`src/rtl/sprite_pkg.sv`:
```
// sprite_pkg: OAM word layout, secondary-array entry, sprite height and evaluator states
// shared by sprite_evaluator and sprite_drawer.
package sprite_pkg;
    localparam int SPRITE_HEIGHT = 16;
    typedef struct packed {
        logic       enable;
        logic       yflip;
        logic       xflip;
        logic       prio;
        logic [9:0] ypos;
        logic [9:0] xpos;
        logic [7:0] spriteref;
    } oam_entry_t;
    typedef struct packed {
        logic [7:0] addr;
        logic       valid;
    } second_entry_t;
    typedef enum logic [1:0] {IDLE, SCAN, DRAIN, DONE} eval_state_t;
endpackage

```
`src/rtl/sprite_y_match.sv`:
```
// sprite_y_match: combinational range hit test; 11-bit unsigned compare so a large
// position never wraps onto a small line.
module sprite_y_match import sprite_pkg::*; #(
    parameter int LINE_W = 9,
    parameter int HEIGHT = SPRITE_HEIGHT
) (
    input  logic              enable,
    input  logic [9:0]        ypos,
    input  logic [LINE_W-1:0] line,
    output logic              hit
);
    logic [10:0] l, y, d;
    always_comb begin
        l   = 11'(line);
        y   = 11'(ypos);
        d   = l - y;
        hit = enable && (l >= y) && (d < 11'(HEIGHT));
    end
endmodule

```
`src/rtl/sprite_evaluator.sv`:
```
// sprite_evaluator: scans every OAM entry for one line and fills the secondary array
// with the addresses of sprites covering it, evaluating one cycle behind the address.
module sprite_evaluator import sprite_pkg::*; #(
    parameter int OAM_ADDR_SIZE     = 8,
    parameter int OAM_DATA_SIZE     = 32,
    parameter int SECOND_ARRAY_SIZE = 32,
    parameter int SPRITE_HEIGHT     = sprite_pkg::SPRITE_HEIGHT,
    parameter int DISPLAY_HEIGHT    = 480,
    parameter int LINE_NUMBER_WIDTH = $clog2(DISPLAY_HEIGHT)
) (
    input  logic                                          clk,
    input  logic                                          rst,
    input  logic                                          start,
    input  logic [LINE_NUMBER_WIDTH-1:0]                  line_number,
    output logic                                          busy,
    output logic                                          done,
    output logic                                          overflow,
    output logic                                          oam_req,
    output logic [OAM_ADDR_SIZE-1:0]                      oam_a,
    input  logic [OAM_DATA_SIZE-1:0]                      oam_d,
    output logic [SECOND_ARRAY_SIZE-1:0][OAM_ADDR_SIZE:0] second_array
);
    localparam int SW = $clog2(SECOND_ARRAY_SIZE);
    localparam logic [OAM_ADDR_SIZE-1:0] LAST = '1;

    eval_state_t state, next;
    logic [OAM_ADDR_SIZE-1:0]     idx, idx_q;
    logic [LINE_NUMBER_WIDTH-1:0] line_q;
    logic [SW:0]                  count;
    logic                         eval_v, hit, eval, full, unused;
    oam_entry_t                   e;

    assign e      = oam_d[31:0];
    assign unused = ^{e.spriteref, e.xpos, e.prio, e.xflip, e.yflip};

    sprite_y_match #(.LINE_W(LINE_NUMBER_WIDTH), .HEIGHT(SPRITE_HEIGHT)) u_y (
        .enable (e.enable),
        .ypos   (e.ypos),
        .line   (line_q),
        .hit    (hit)
    );

    // eval_v marks that oam_d holds the word addressed last cycle
    assign eval = eval_v && (state == SCAN || state == DRAIN) && hit;
    assign full = count == (SW+1)'(SECOND_ARRAY_SIZE);

    always_comb begin
        next = state;
        case (state)
            IDLE:    next = start ? SCAN : IDLE;
            SCAN:    next = (eval && full) ? DONE : (idx == LAST) ? DRAIN : SCAN;
            DRAIN:   next = DONE;
            default: next = IDLE;
        endcase
        busy    = state == SCAN || state == DRAIN;
        done    = state == DONE;
        oam_req = state == SCAN;
        oam_a   = idx;
    end

    always_ff @(posedge clk) begin
        if (rst) begin
            state        <= IDLE;
            idx          <= '0;
            idx_q        <= '0;
            eval_v       <= 1'b0;
            line_q       <= '0;
            count        <= '0;
            overflow     <= 1'b0;
            second_array <= '0;
        end else begin
            state  <= next;
            eval_v <= state == SCAN;
            idx_q  <= idx;
            if (state == SCAN)
                idx <= idx + 1'b1;
            if (state == IDLE && start) begin
                idx          <= '0;
                line_q       <= line_number;
                count        <= '0;
                overflow     <= 1'b0;
                second_array <= '0;
            end
            if (eval && !full) begin
                second_array[count[SW-1:0]] <= {idx_q, 1'b1};
                count                       <= count + 1'b1;
            end
            if (eval && full)
                overflow <= 1'b1;
        end
    end
endmodule

```
`config.mk`:
```
export PLATFORM = asap7
export DESIGN_NAME = sprite_evaluator
export DESIGN_NICKNAME = d
export VERILOG_FILES = /design/src/rtl/sprite_pkg.sv /design/src/rtl/sprite_y_match.sv /design/src/rtl/sprite_evaluator.sv
export SDC_FILE = /design/constraint.sdc
export NUM_CORES = 1
export LEC_CHECK = 0
export BUFFER_PORTS_ARGS = -buffer_cell BUFx3_ASAP7_75t_R
export CAP_MARGIN = 10
export CORE_MARGIN = 0.5
export CORE_UTILIZATION = 51
export CORNER = WC
export DETAILED_ROUTE_END_ITERATION = 8
export GPL_TIMING_DRIVEN = 0
export PLACE_DENSITY_LB_ADDON = 0.2
export SLEW_MARGIN = 40
export SYNTH_ARGS = -nofsm -noshare
export SYNTH_HDL_FRONTEND = slang
export SYNTH_SLANG_ARGS = --single-unit
export TNS_END_PERCENT = 10
```
`constraint.sdc`:
```
# times in ps, capacitances in fF
create_clock -name clk -period 663 [get_ports clk]
set_input_delay 99.45 -clock clk [delete_from_list [all_inputs] [get_ports clk]]
set_output_delay 99.45 -clock clk [all_outputs]
set_load 2 [all_outputs]
```
== After elaboration in Yosys (flattened, before gate mapping) ==
Cells that the tools add are included.

* Bits in registers: 323
* Input bits: 44
* Output and inout bits: 300
* Word-level logic and storage cells: 79

* Add/sub/neg operators: 3
* Order comparisons: 4
* Eq/ne operators: 5
* Mux-type cells: 14
* Reduce and logical (&&, ||, !) cells: 14

{| class="wikitable"
|+ Operators by type and width
! cell !! number
|-
| $mux W288 || 3
|-
| $bwmux W288 || 1
|-
| $demux W9 S5 || 1
|-
| $mux W6 || 2
|-
| $lt A11 B5 Y1 const B || 1
|-
| $sub A9 B10 Y11 || 1
|-
| $ge A9 B10 Y1 || 1
|-
| $mux W9 || 1
|-
| $add A8 B1 Y8 const B || 1
|-
| $eq A8 B8 Y1 const B || 1
|-
| $logic_and A1 B1 Y1 || 8
|-
| $add A6 B1 Y6 const B || 1
|-
| $eq A6 B6 Y1 const B || 1
|-
| $lt A5 B6 Y1 const B || 1
|-
| $pmux W2 S3 || 1
|-
| $ge A5 B1 Y1 const B || 1
|-
| $eq A2 B2 Y1 const B || 2
|-
| $mux W2 || 2
|-
| $reduce_bool A2 Y1 || 2
|-
| $mux W1 || 3
|-
| $eq A2 B1 Y1 const B || 1
|-
| $logic_not A2 Y1 || 1
|-
| $reduce_or A2 Y1 || 1
|-
| $logic_not A1 Y1 || 1
|-
| $logic_or A1 B1 Y1 || 1
|}

== Longest topological paths before layout ==
Gate-level depths: netlist (run 1).

* Depth after elaboration: 7
* Gate-level depth with buffers: 12
* Gate-level depth less buffers: 8

== By module ==
From an unflattened synthesis (run 1), not the netlist that was laid out.

* Cells, all modules: 1,632
* Area total of the unflattened synthesis: 213.072 um2

{| class="wikitable"
|+ By module, submodules not included
! module !! instances !! cells an instance !! area an instance (um2) !! sequential area each (um2)
|-
| sprite_evaluator || 1 || 1,568 || 206.059 || 94.187
|-
| sprite_y_match || 1 || 64 || 7.013 || 0.000
|}

== Worst setup path before layout (run 1) ==
OpenSTA, ideal clock, no wires.

* Path type: input port to flip-flop
* From: in oam_d[18]
* To: reg second_array[157] in the netlist's numbering
* Library setup time: 28.3 ps
* Data arrival time: 644.3 ps
* Required time: 634.7 ps
* Setup slack: -9.6 ps
* Stages: 10
* Buffers on the path: 2
* Path through: OA211x2 OR5x1 AND3x1 OR3x1 OR5x1 BUFx6f OR5x2 BUFx12f NOR2x1 OA21x2

* Longest elaborated chain between the ends: 6
* Elaborated cells on any way between the ends: 8
* Those cells by class: 1 x add/sub; 2 x order compare; 1 x mux; 4 x reduce/logical

{| class="wikitable"
|+ Ends and longest elaborated chain
! what !! line !! RTL
|-
| start: declaration || sprite_evaluator.sv:20 || <nowiki>input logic [OAM_DATA_SIZE-1:0] oam_d,</nowiki>
|-
| $sub A9 B10 Y11 or $ge A9 B10 Y1 (tied branches) || sprite_y_match.sv:16, sprite_y_match.sv:17 ||
|-
| $lt A11 B5 Y1 or $logic_and A1 B1 Y1 (tied branches) || sprite_y_match.sv:17 || <nowiki>hit = enable && (l >= y) && (d < 11'(HEIGHT));</nowiki>
|-
| $logic_and A1 B1 Y1 (*) || sprite_y_match.sv:17 ||
|-
| $logic_and A1 B1 Y1 (*) || sprite_evaluator.sv:44 || <nowiki>assign eval = eval_v && (state == SCAN || state == DRAIN) && hit;</nowiki>
|-
| $logic_and A1 B1 Y1 (*) || sprite_evaluator.sv:84 || <nowiki>if (eval && !full) begin</nowiki>
|-
| $mux W288 (*) || sprite_evaluator.sv:84 ||
|-
| end signal: indexed assignment || sprite_evaluator.sv:85 || <nowiki>second_array[count[SW-1:0]] <= {idx_q, 1'b1};</nowiki>
|-
| end: declaration || sprite_evaluator.sv:21 || <nowiki>output logic [SECOND_ARRAY_SIZE-1:0][OAM_ADDR_SIZE:0] second_array</nowiki>
|}

Mark *: on every way between the ends. The rest lies on a longest branch, timed or not.
A chain may end at the register's enable or synchronous reset.

== Worst setup path after layout (run 1) ==
* From: reg line_q[0]
* To: reg second_array[105] in the netlist's numbering

* Longest elaborated chain between the ends: 6
* Elaborated cells on any way between the ends: 8
* Those cells by class: 1 x add/sub; 2 x order compare; 1 x mux; 4 x reduce/logical

{| class="wikitable"
|+ Ends and longest elaborated chain
! what !! line !! RTL
|-
| start: declaration || sprite_evaluator.sv:28 || <nowiki>logic [LINE_NUMBER_WIDTH-1:0] line_q;</nowiki>
|-
| start signal: assignment || sprite_evaluator.sv:79 || <nowiki>line_q <= line_number;</nowiki>
|-
| $sub A9 B10 Y11 or $ge A9 B10 Y1 (tied branches) || sprite_y_match.sv:16, sprite_y_match.sv:17 ||
|-
| $lt A11 B5 Y1 or $logic_and A1 B1 Y1 (tied branches) || sprite_y_match.sv:17 ||
|-
| $logic_and A1 B1 Y1 (*) || sprite_y_match.sv:17 ||
|-
| $logic_and A1 B1 Y1 (*) || sprite_evaluator.sv:44 ||
|-
| $logic_and A1 B1 Y1 (*) || sprite_evaluator.sv:84 ||
|-
| $mux W288 (*) || sprite_evaluator.sv:84 ||
|}

Marked as above.

==> results of run 1 <==
registers in the layout, summed over array words and instances, names as in the netlist:
register and count:
second_array 288, idx_q 8, line_q 9, state 2, eval_v 1, oam_a 8, count 6, overflow 1
power by group:
group	internal, mW	switching, mW	total [mW]	leakage [nW]
Combinational	0.0240	0.0406	0.0678	3230
Sequential	0.456	0.00120	0.459	811
Clock	0.188	0.159	0.347	159
what timing repair did:
item | CTS | global route
gates cloned | 3 | 4
resized for setup | 64 | 38
pin swaps | 69 | 31
endpoints found under the setup margin | 270 | 259
setup buffers | 20 | 12
worst paths after layout:
path | start | to | slack [ps] | depth (start not counted)
worst max-delay path | line_q[0] | second_array[105] | -29 | 11
worst min register to register | second_array[108] | second_array[108] | 77 | 1
worst min-delay path | line_number[3] | line_q[3] | 27 | 3
worst max register to register | line_q[0] | second_array[105] | -29 | 11
synthesized netlist by cell type (all sizes together), types with 3 or more instances:
cell type | number | area, um^2
AO32 | 3 | 0.350
AOI21 | 21 | 2.45
AND2 | 19 | 1.66
AND5 | 16 | 1.87
DFFHQN | 323 | 94.2
OAI21 | 8 | 0.933
OR2 | 9 | 0.787
AND3 | 269 | 23.5
AND4 | 6 | 0.612
BUF | 157 | 14.1
XNOR2 | 8 | 1.33
NOR2 | 159 | 13.9
OR4 | 13 | 1.33
OR5 | 29 | 3.50
OAI22 | 3 | 0.437
INV | 312 | 13.7
AO22 | 24 | 3.15
OR3 | 21 | 1.84
NOR3 | 10 | 1.60
OA21 | 155 | 15.8
XOR2 | 8 | 1.28
NAND2 | 33 | 2.89
AO21 | 118 | 10.3
OA211 | 15 | 1.75
cells in the final DEF (no fill, tap or decap), types with 19 or more instances in the layout:
cell / count
BUFx3: 330
DFFHQNx1: 323
INVx1: 311
AND3x1: 261
OA21x2: 155
NOR2x1: 154
BUFx2: 147
AO21x1: 118
BUFx6f: 38
BUFx8: 36
NAND2x1: 33
AO22x1: 24
AOI21x1: 21
OR3x1: 20
AND2x2: 19
OR5x1: 19
metrics by stage:
step / TNS, ps / setup WS (ps) / area, um^2 / total power [mW] / cells
detailed placement: -15118 / -75.9 / 247 / 0.537 / 2216
CTS: -4191 / -37.3 / 260 / 0.872 / 2308
global placement: -14465 / -74.6 / 247 / 0.536 / 2216
global route: -4005 / -38.3 / 264 / 0.892 / 2323
floorplan: 0 / 0.526 / 215 / 0.524 / 1747
finish: -2173 / -29.5 / 264 / 0.873 / 2323
cells by family (layout without fill, tap and decap cells):
logic type	Yosys count	after routing	share of synthesized area, %
XOR/XNOR	16	16	1.22
adder cells (fa/ha/maj)	2	2	0.122
flip-flops	323	323	43.9
AND/OR/NAND/NOR	586	589	25.1
AO/OA/AOI/OAI	351	351	16.7
buffers and inverters	469	892	12.9
cell type report:
type	instances	area [um^2]
tap	150	4.37
multi-input combinational	958	94.9
inverter	312	13.7
buffer	156	15.7
sequential	323	94.2
timing repair buffer	355	31.7
clock inverter	4	0.292
fill	2258	151
clock buffer	65	8.78
per-layer routing:
metal | part of all wire, % | vias up
M1 | - | 6473
M6 | 0 | 0
M5 | 3.3 | 2
M7 | 0 | -
M3 | 48 | 1283
M2 | 37 | 9028
M4 | 12 | 260
critical path, cell delays in order (launching register included):
cell	delay (ps)
DFFHQNx1	81
OA211x2	63
OR5x1	83
AO31x2	44
XNOR2x1	33
OR5x2	110
BUFx3	43
OR5x2	88
BUFx6f	35
BUFx12f	29
AND3x1	28
OA21x2	36
==> results.env, run 1 <==
OUTCOME='finished with violations'
VIOLATIONS='setup timing'
WORSTSETUPSTARTPOINTTYPE='register'
CTS_ROOT_BUFFER='BUFx4'
GRT_START_MAX_NET_PINS=12
DRCVIOLATIONCOUNT=0
SYNTH_TOP_FLOP_CELL='DFFHQNx1'
NUMBER_OF_GLOBAL_ROUTE_VIAS_BEFORE_REPAIR=15100
CLKSINKCOUNT=323
SLEW_VIOL_FINAL=0
CRITICAL_PATH_ARRIVAL_PS=827
LAYOUT_CELL_SHARE_WITH_DRIVE_STRENGTH_BEYOND_1_PCT=38.3
PLACEMENTROWS=75
YOSYS_REGISTER_BITS=323
NUMBER_OF_NETS_IN_THE_SYNTHESIZED_NETLIST=1791
CTSHOLDBUFFERS=0
COUNT_OF_ROUTING_VIOLATIONS_AFTER_THE_OPENING_DETAILED_ROUTE_ITERATION=289
YOSYSSEQAREASHARE_PCT=43.9
CELLPOWERDENSITY_mW_PER_MM2=3310
DIE_AREA_UM2=463
GRT.TOTAL_USAGE_PCT=14.1
ROUTED_WIRE_LENGTH_PER_INSTANCE_UM=2.41
CLOCK.FMAX_GHz=1.44
YS_TYPES=36
TRITONCTS='done'
REQUIRED_PS=798
RSZ_0062_RAISED_AFTER_GLOBAL_ROUTING='true'
SYNTH-ASYNC-RESET-RATIO_PCT=0
OVERFLOW=0
TIMING.SLEW.HEADROOM_PCT=49.4
IO_BUFFERS=319
FINISH.UTILIZATION_PCT=63.6
DESIGN.FINAL.NETS=2190
NUMCTSBUFFERS=40
CORE-AREA_UM2=414
TIMING.CRITICAL_PATH.TO_TYPE='register'
CLK-INSERTION-DELAY-LATE_PS=149
GR-USAGE-M2_PCT=32.8
DRTPASS1ITERATIONS=4
VIA_PER_INST=7.34
M3_USAGE_PCT=28.5
IO_PINS=344
VIA_COUNT=17000
CTS.HTREE.LEVELS=2
WIRE_LENGTH_OF_THE_FIRST_GLOBAL_ROUTING_PASS_UM=8160
LAYOUT_WORST_PATH_CYCLE_SHARE_PCT=104
CLKTRANSATPATHREGS_PS=21
M2WIRELENGTH_UM=2050
PNR_WORST_SETUP_SLACK_PS=-29.5
ROUTE.M4.WL_UM=660
SYNTHESIS.AREA_UM2=215
CTS_MAX_PATH_BUFFERS=3
SYN_AREA_PER_CELL_UM2=0.123
FIN_CRIT_PS=692
TIGHTEST_SLEW_PS=162
CHIPHEIGHT_UM=21.5
WORSTPATHMAXFANOUT=10
INITIAL_UTILIZATION_PCT=51.8
HP-CLASS='input pin to register'
N_ANTENNA_CELL=0
MAXIMUM_IR_DROP_ON_THE_VDD_RAIL_mV=1.36
CRITICAL_PATH_CLASS='register to register'
DIE-WIDTH_UM=21.5
ANTENNA_VIOLATING_NETS_LEFT=0
PLACE_CONGESTION=0.591
CLOCK_SKEW_AFTER_LAYOUT_PS=13.0
GRT.BUSIEST_LAYER='M2'
USE_M4_PCT=4.43
SYNTH_WARN=1
DP_HPWL_UM=4010
ROUTE.M3.WL_UM=2700
FINALSETUPVIOLCOUNT=187
LEAK_nW=4200
FINAL.HOLD.WORST_SLACK_PS=26.7
SYN-INSTANCE-COUNT=1747
ROUTE.FINAL.WIRE_LENGTH_UM=5590
MAXCAPVIOLATIONS=0
AREA_GROWTH_FROM_SYNTHESIS_TO_LAYOUT_PCT=22.8
TIMING_HOLD_VIOLATIONS_FINAL=0
Note: power is estimated with default switching activity, not from simulation.
==> run 2: changes to the inputs <==
Settings changed: REMOVE_ABC_BUFFERS set to 1.
==> run 2 against run 1 <==
Against the previous run:
- the flow still finishes with violations (setup timing)
- largest cell class is now sequential cells
- core utilization is 0.23 points higher
- global-route usage is 0.76 points lower
- cell area is 0.37% higher
- sequential share of layout area hardly changed
- cell count is 0.73% lower
- hold slack worse by 2.8 ps
- register-to-register slack better by 12 ps
- worst setup slack better by 12 ps
- maximum frequency is 1.7% higher
- combinational power is 5.6% higher
==> results.env, run 2 (synthesized netlist as in run 1, its figures left out) <==
OUTCOME='finished with violations'
VIOLATIONS='setup timing'
MULTI_INPUT_AREA_UM2=93.5
LARGEST_REGISTER='second_array'
CLKTRANSATPATHREGS_PS=23
IO_BUFFERS=322
GRT.TOTAL_USAGE_PCT=13.3
POWER.SWITCHING_FRACTION_PCT=22.1
DP_HPWL_UM=3860
MAXIMUM_IR_DROP_ON_THE_VDD_RAIL_mV=1.68
CORE-AREA_UM2=414
OVERFLOW=0
AREA_GROWTH_FROM_SYNTHESIS_TO_LAYOUT_PCT=23.3
CRITICAL_PATH_CLASS='register to register'
RSZ_0062_RAISED_AFTER_GLOBAL_ROUTING='true'
LARGEST_REGISTER_FFS=288
POST_DP_CELL_AREA_UM2=247
SEQUENTIAL_CELL_AREA_UM2=94.4
IO_PINS=344
CTS_MAX_PATH_BUFFERS=3
LAYOUT_CELL_SHARE_WITH_DRIVE_STRENGTH_BEYOND_1_PCT=38.4
LEAK_nW=4240
TIGHTEST_SLEW_PS=161
CRITICAL_PATH_ARRIVAL_PS=804
CTS_ROOT_BUFFER='BUFx4'
N_ANTENNA_CELL=0
CLOCK.FMAX_GHz=1.47
VIA_COUNT=16700
CTS.HTREE.LEVELS=2
DRCVIOLATIONCOUNT=0
CHIPHEIGHT_UM=21.5
FIN_AREA_UM2=265
CLOCK_SKEW_AFTER_LAYOUT_PS=9.96
ANTENNA_VIOLATING_NETS_LEFT=0
ROUTE.FINAL.WIRE_LENGTH_UM=5270
TOP_REGS='second_array (288), line_q (9)'
PLACE_CONGESTION=0.554
TIMING_HOLD_VIOLATIONS_FINAL=0
NUMBER_OF_GLOBAL_ROUTE_VIAS_BEFORE_REPAIR=14800
NUMCTSBUFFERS=41
P_INT_mW=0.721
INITIAL_UTILIZATION_PCT=51.8
CLKSINKCOUNT=323
LAYOUT_COMMON_CELLS='BUFx3 (402), DFFHQNx1 (312), INVx1 (309)'
WIRE_LENGTH_OF_THE_FIRST_GLOBAL_ROUTING_PASS_UM=7880
CELLPOWERDENSITY_mW_PER_MM2=3520
HP-CLASS='input pin to register'
COUNT_OF_ROUTING_VIOLATIONS_AFTER_THE_OPENING_DETAILED_ROUTE_ITERATION=325
REQUIRED_PS=786
SETUP-TNS-FINAL_PS=-742
WORSTSETUPSTARTPOINTTYPE='register'
FILLCELLCOUNT=2231
DIE-WIDTH_UM=21.5
CLOCK_POWER_SHARE_PCT=43.0
MAXCAPVIOLATIONS=0
LAYOUT_WORST_PATH_CYCLE_SHARE_PCT=103
POWER_FRAC_COMB_PCT=7.7
VIA_PER_INST=7.26
PLACEMENTROWS=75
GRT_START_MAX_NET_PINS=31
LAYOUT_COMMONEST_CELL='BUFx3'
SWITCHING_POWER_mW=0.206
SEQ_POWER_SHARE_PCT=49.3
PNR_WORST_SETUP_SLACK_PS=-17.7
ROUTE.M4.WL_UM=594
DRTPASS1ITERATIONS=5
TIMING.CRITICAL_PATH.TO_TYPE='register'
FIN_CRIT_PS=681
TRITONCTS='done'
DESIGN.FINAL.NETS=2167
TIMING.SLEW.HEADROOM_PCT=49.7
CLK-INSERTION-DELAY-LATE_PS=148
ROUTE.M3.WL_UM=2510
DIE_AREA_UM2=463
FINALSETUPVIOLCOUNT=119
WORSTPATHMAXFANOUT=6
ROUTED_WIRE_LENGTH_PER_INSTANCE_UM=2.28
SLEW_VIOL_FINAL=0
M2WIRELENGTH_UM=1960
## run 2: cell count changes in the layout (fill, tap and decap cells not counted), moves of 5 or more
cell | previous run | this run
AND3x2 | 0 | 11
BUFx12 | 0 | 6
DFFHQNx1 | 323 | 312
BUFx6f | 38 | 32
BUFx2 | 147 | 44
DFFHQNx3 | 0 | 7
OR5x2 | 10 | 15
BUFx4f | 7 | 15
BUFx10 | 0 | 10
NOR2x2 | 8 | 3
BUFx3 | 330 | 402
AND3x4 | 8 | 0
## run 2: worst paths after layout
path / startpoint / end / slack (ps) / cells after the start
setup / recovery: line_q[4] / second_array[247] / -18 / 13
hold / removal: rst / idx_q[2] / 24 / 2
setup reg to reg: line_q[4] / second_array[247] / -18 / 13
hold reg to reg: second_array[135] / second_array[135] / 78 / 1
## run 2: through the flow
| stage | std cells | utilization, % | hold slack [ps] | setup slack, ps | total power, mW |
|---|---|---|---|---|---|
| 6_report | 2306 | 63.8 | 23.9 | -17.7 | 0.931 |
| 5_1_grt | 2306 | 63.8 | 10.9 | -35.7 | 0.953 |
| 4_1_cts | 2304 | 63.5 | 15.8 | -22.0 | 0.933 |
| 3_5_place_dp | 2180 | 59.5 | 77.5 | -152 | 0.542 |
| 3_3_place_gp | 2062 | 56.2 | 77.4 | -692 | 0.527 |
| 2_1_floorplan | 1590 | - | 75.0 | -282 | 0.514 |
## run 2: area by class of cell
class / instances / area share [%]
Sequential cell: 323 / 35.7
Multi-Input combinational cell: 957 / 35.4
Tap cell: 150 / 1.65
Timing Repair Buffer: 488 / 18.0
Clock inverter: 1 / 0.0276
Inverter: 312 / 5.19
Clock buffer: 75 / 4.12
## run 2: what timing repair did
action | CTS | global route
setup buffers | 36 | 2
setup endpoints to repair | 246 | 244
hold endpoints to repair | 9 | 0
pin swaps | 92 | 33
cloned | 4 | 0
hold buffers | 9 | 0
resized for setup | 61 | 22
## run 2: worst max-delay path, cell delays in order (launching register included)
cell and delay, ps:
DFFHQNx2 108, XNOR2x1 40, OR3x1 56, OA21x2 51
XNOR2x2 45, OR5x1 84, BUFx3 42, BUFx6f 30
OR5x1 64, BUFx6f 33, BUFx12f 27, BUFx12f 26
NOR2x1 14, OA21x2 32
## run 2: power groups by stage
stage | Clock, mW | Combinational [mW] | Sequential, mW
after floorplan | 0 | 0.0385 | 0.475
after global placement | 0 | 0.0513 | 0.476
after detailed placement | 0 | 0.0668 | 0.475
after CTS | 0.403 | 0.0702 | 0.459
after global routing | 0.420 | 0.0743 | 0.459
final | 0.401 | 0.0716 | 0.459
## run 2: metal layers
layer,vias to the layer above,global-route usage [%],part of all wire [%]
M7,-,0,0
M3,1191,26.6,48
M1,6439,-,-
M6,0,0,0
M4,274,3.92,11
M5,0,3.30,4.0
M2,8840,31.4,37
==> run 3: changes to the inputs <==
Settings changed: SKIP_CTS_REPAIR_TIMING set to 1.
==> run 3 against run 2 <==
Against the previous run:
- flip-flop and latch count unchanged
- the flow still finishes with violations (setup timing)
- combinational power about the same
- critical endpoint is now second_array[202]
- non-clock buffer count increased by 18
==> results.env, run 3 (synthesized netlist as in run 1, its figures left out) <==
HP-CLASS='input pin to register'
CP_COMMON_CELL='OR5x1'
PNR_WORST_SETUP_SLACK_PS=-44.8
OVERFLOW=0
GRT_START_MAX_NET_PINS=31
PLACE_WS_PS=-152
CRITICAL_PATH_CLASS='register to register'
WIRE_LENGTH_OF_THE_FIRST_GLOBAL_ROUTING_PASS_UM=7730
GRT.TOTAL_USAGE_PCT=13.1
LAYOUT_WORST_PATH_CYCLE_SHARE_PCT=107
PLACE_CONGESTION=0.554
CLKSINKCOUNT=323
PATH_BUF_INV=4
INITIAL_UTILIZATION_PCT=51.8
CLKTRANSATPATHREGS_PS=23
MAXCAPVIOLATIONS=0
WORSTSETUPSTARTPOINTTYPE='register'
TRITONCTS='done'
NUMCTSBUFFERS=41
LAYOUT_CELL_SHARE_WITH_DRIVE_STRENGTH_BEYOND_1_PCT=38.9
IO_BUFFERS=322
CTS_ROOT_BUFFER='BUFx4'
DRCVIOLATIONCOUNT=0
CELLPOWERDENSITY_mW_PER_MM2=3510
ROUTE.FINAL.WIRE_LENGTH_UM=5260
DESIGN.FINAL.NETS=2184
TIMING_HOLD_VIOLATIONS_FINAL=0
CLOCK.FMAX_GHz=1.41
VIA_PER_INST=7.22
WORSTPATHMAXFANOUT=7
COUNT_OF_ROUTING_VIOLATIONS_AFTER_THE_OPENING_DETAILED_ROUTE_ITERATION=323
VIOLATIONS='setup timing'
FINALSETUPVIOLCOUNT=169
PATH_DELAY_FAMILY='simple AND/OR/NAND/NOR gates'
CORE-AREA_UM2=414
TIMING.CRITICAL_PATH.TO_TYPE='register'
LARGEST_REGISTER_FFS=288
RSZ_0062_RAISED_AFTER_GLOBAL_ROUTING='true'
ROUTE.M3.WL_UM=2520
ROUTED_WIRE_LENGTH_PER_INSTANCE_UM=2.27
FIN_CRIT_PS=708
CTS_MAX_PATH_BUFFERS=3
FILLCELLCOUNT=2213
DIE-WIDTH_UM=21.5
SETUP-TNS-FINAL_PS=-3512
TOP_REGS='second_array (288), line_q (9)'
CHIPHEIGHT_UM=21.5
DP_HPWL_UM=3860
DIE_AREA_UM2=463
LAYOUT_COMMON_CELLS='BUFx3 (404), DFFHQNx1 (313), INVx1 (309)'
OUTCOME='finished with violations'
LARGEST_REGISTER='second_array'
N_ANTENNA_CELL=0
HIGHEST_DELAY_CELL_ALONG_THE_CRITICAL_PATH='DFFHQNx1'
LAYOUT_COMMONEST_CELL='BUFx3'
CLK-INSERTION-DELAY-LATE_PS=148
PLACEMENTROWS=75
M2WIRELENGTH_UM=1960
CRITICAL_PATH.MAX_STAGE_DELAY_PS=94
TIMING.SLEW.HEADROOM_PCT=49.0
NUMBER_OF_GLOBAL_ROUTE_VIAS_BEFORE_REPAIR=14600
DRTPASS1ITERATIONS=4
VIA_COUNT=16800
LEAK_nW=4250
CRITICAL_PATH_ARRIVAL_PS=846
IO_PINS=344
SLEW_VIOL_FINAL=0
AREA_GROWTH_FROM_SYNTHESIS_TO_LAYOUT_PCT=23.7
CRITICAL_PATH.CELL_CHAIN='AND2x2, OR5x1, AO31x2, XNOR2x1, OR5x1, BUFx3, BUFx6f, OR5x1, BUFx3, BUFx2, AND3x1, OA21x2'
ROUTE.M4.WL_UM=592
CLOCK_SKEW_AFTER_LAYOUT_PS=10.7
MAXIMUM_IR_DROP_ON_THE_VDD_RAIL_mV=1.67
TIGHTEST_SLEW_PS=163
ANTENNA_VIOLATING_NETS_LEFT=0
CTS.HTREE.LEVELS=2
REQUIRED_PS=801
FINISH.UTILIZATION_PCT=64.0
-- run 3: where the power goes --
group / leakage, nW / switching [mW] / internal (mW)
sequential: 819 / 0.00188 / 0.457
combinational: 3230 / 0.0393 / 0.0291
clock: 198 / 0.165 / 0.236
-- run 3: metal layers --
layer	up-vias	share of wire [%]	GRT usage, %
M1	6469	-	-
M7	-	0	0
M6	0	0	0
M3	1186	48	26.1
M4	251	11	3.83
M2	8863	37	30.9
M5	0	3.6	3.04
-- run 3: path summary, 6_finish.rpt --
| kind | from | end | slack, ps | depth (start not counted) |
|---|---|---|---|---|
| worst max register to register | line_q[2] | second_array[202] | -45 | 12 |
| worst min register to register | second_array[135] | second_array[135] | 77 | 1 |
| worst min-delay path | rst | idx_q[2] | 23 | 2 |
| worst max-delay path | line_q[2] | second_array[202] | -45 | 12 |
-- run 3: stage by stage --
| stage | power [mW] | hold WS (ps) | instance area (um^2) | instances |
|---|---|---|---|---|
| floorplan | 0.514 | 75.0 | 201 | 1590 |
| global placement | 0.527 | 77.4 | 233 | 2062 |
| detailed placement | 0.542 | 77.5 | 247 | 2180 |
| CTS | 0.930 | -7.40 | 258 | 2256 |
| global route | 0.953 | 10.9 | 265 | 2323 |
| finish | 0.931 | 22.8 | 265 | 2323 |
-- run 3: area by class of cell --
| type | instances | area [um^2] | area share, % |
|---|---|---|---|
| repair buffers | 506 | 48.0 | 18.1 |
| inverters | 312 | 13.7 | 5.17 |
| flip-flops and latches | 323 | 94.4 | 35.6 |
| well taps | 150 | 4.37 | 1.65 |
| clock buffers | 75 | 10.9 | 4.10 |
| multi-input cells | 956 | 93.9 | 35.4 |
| clock inverters | 1 | 0.0729 | 0.0275 |
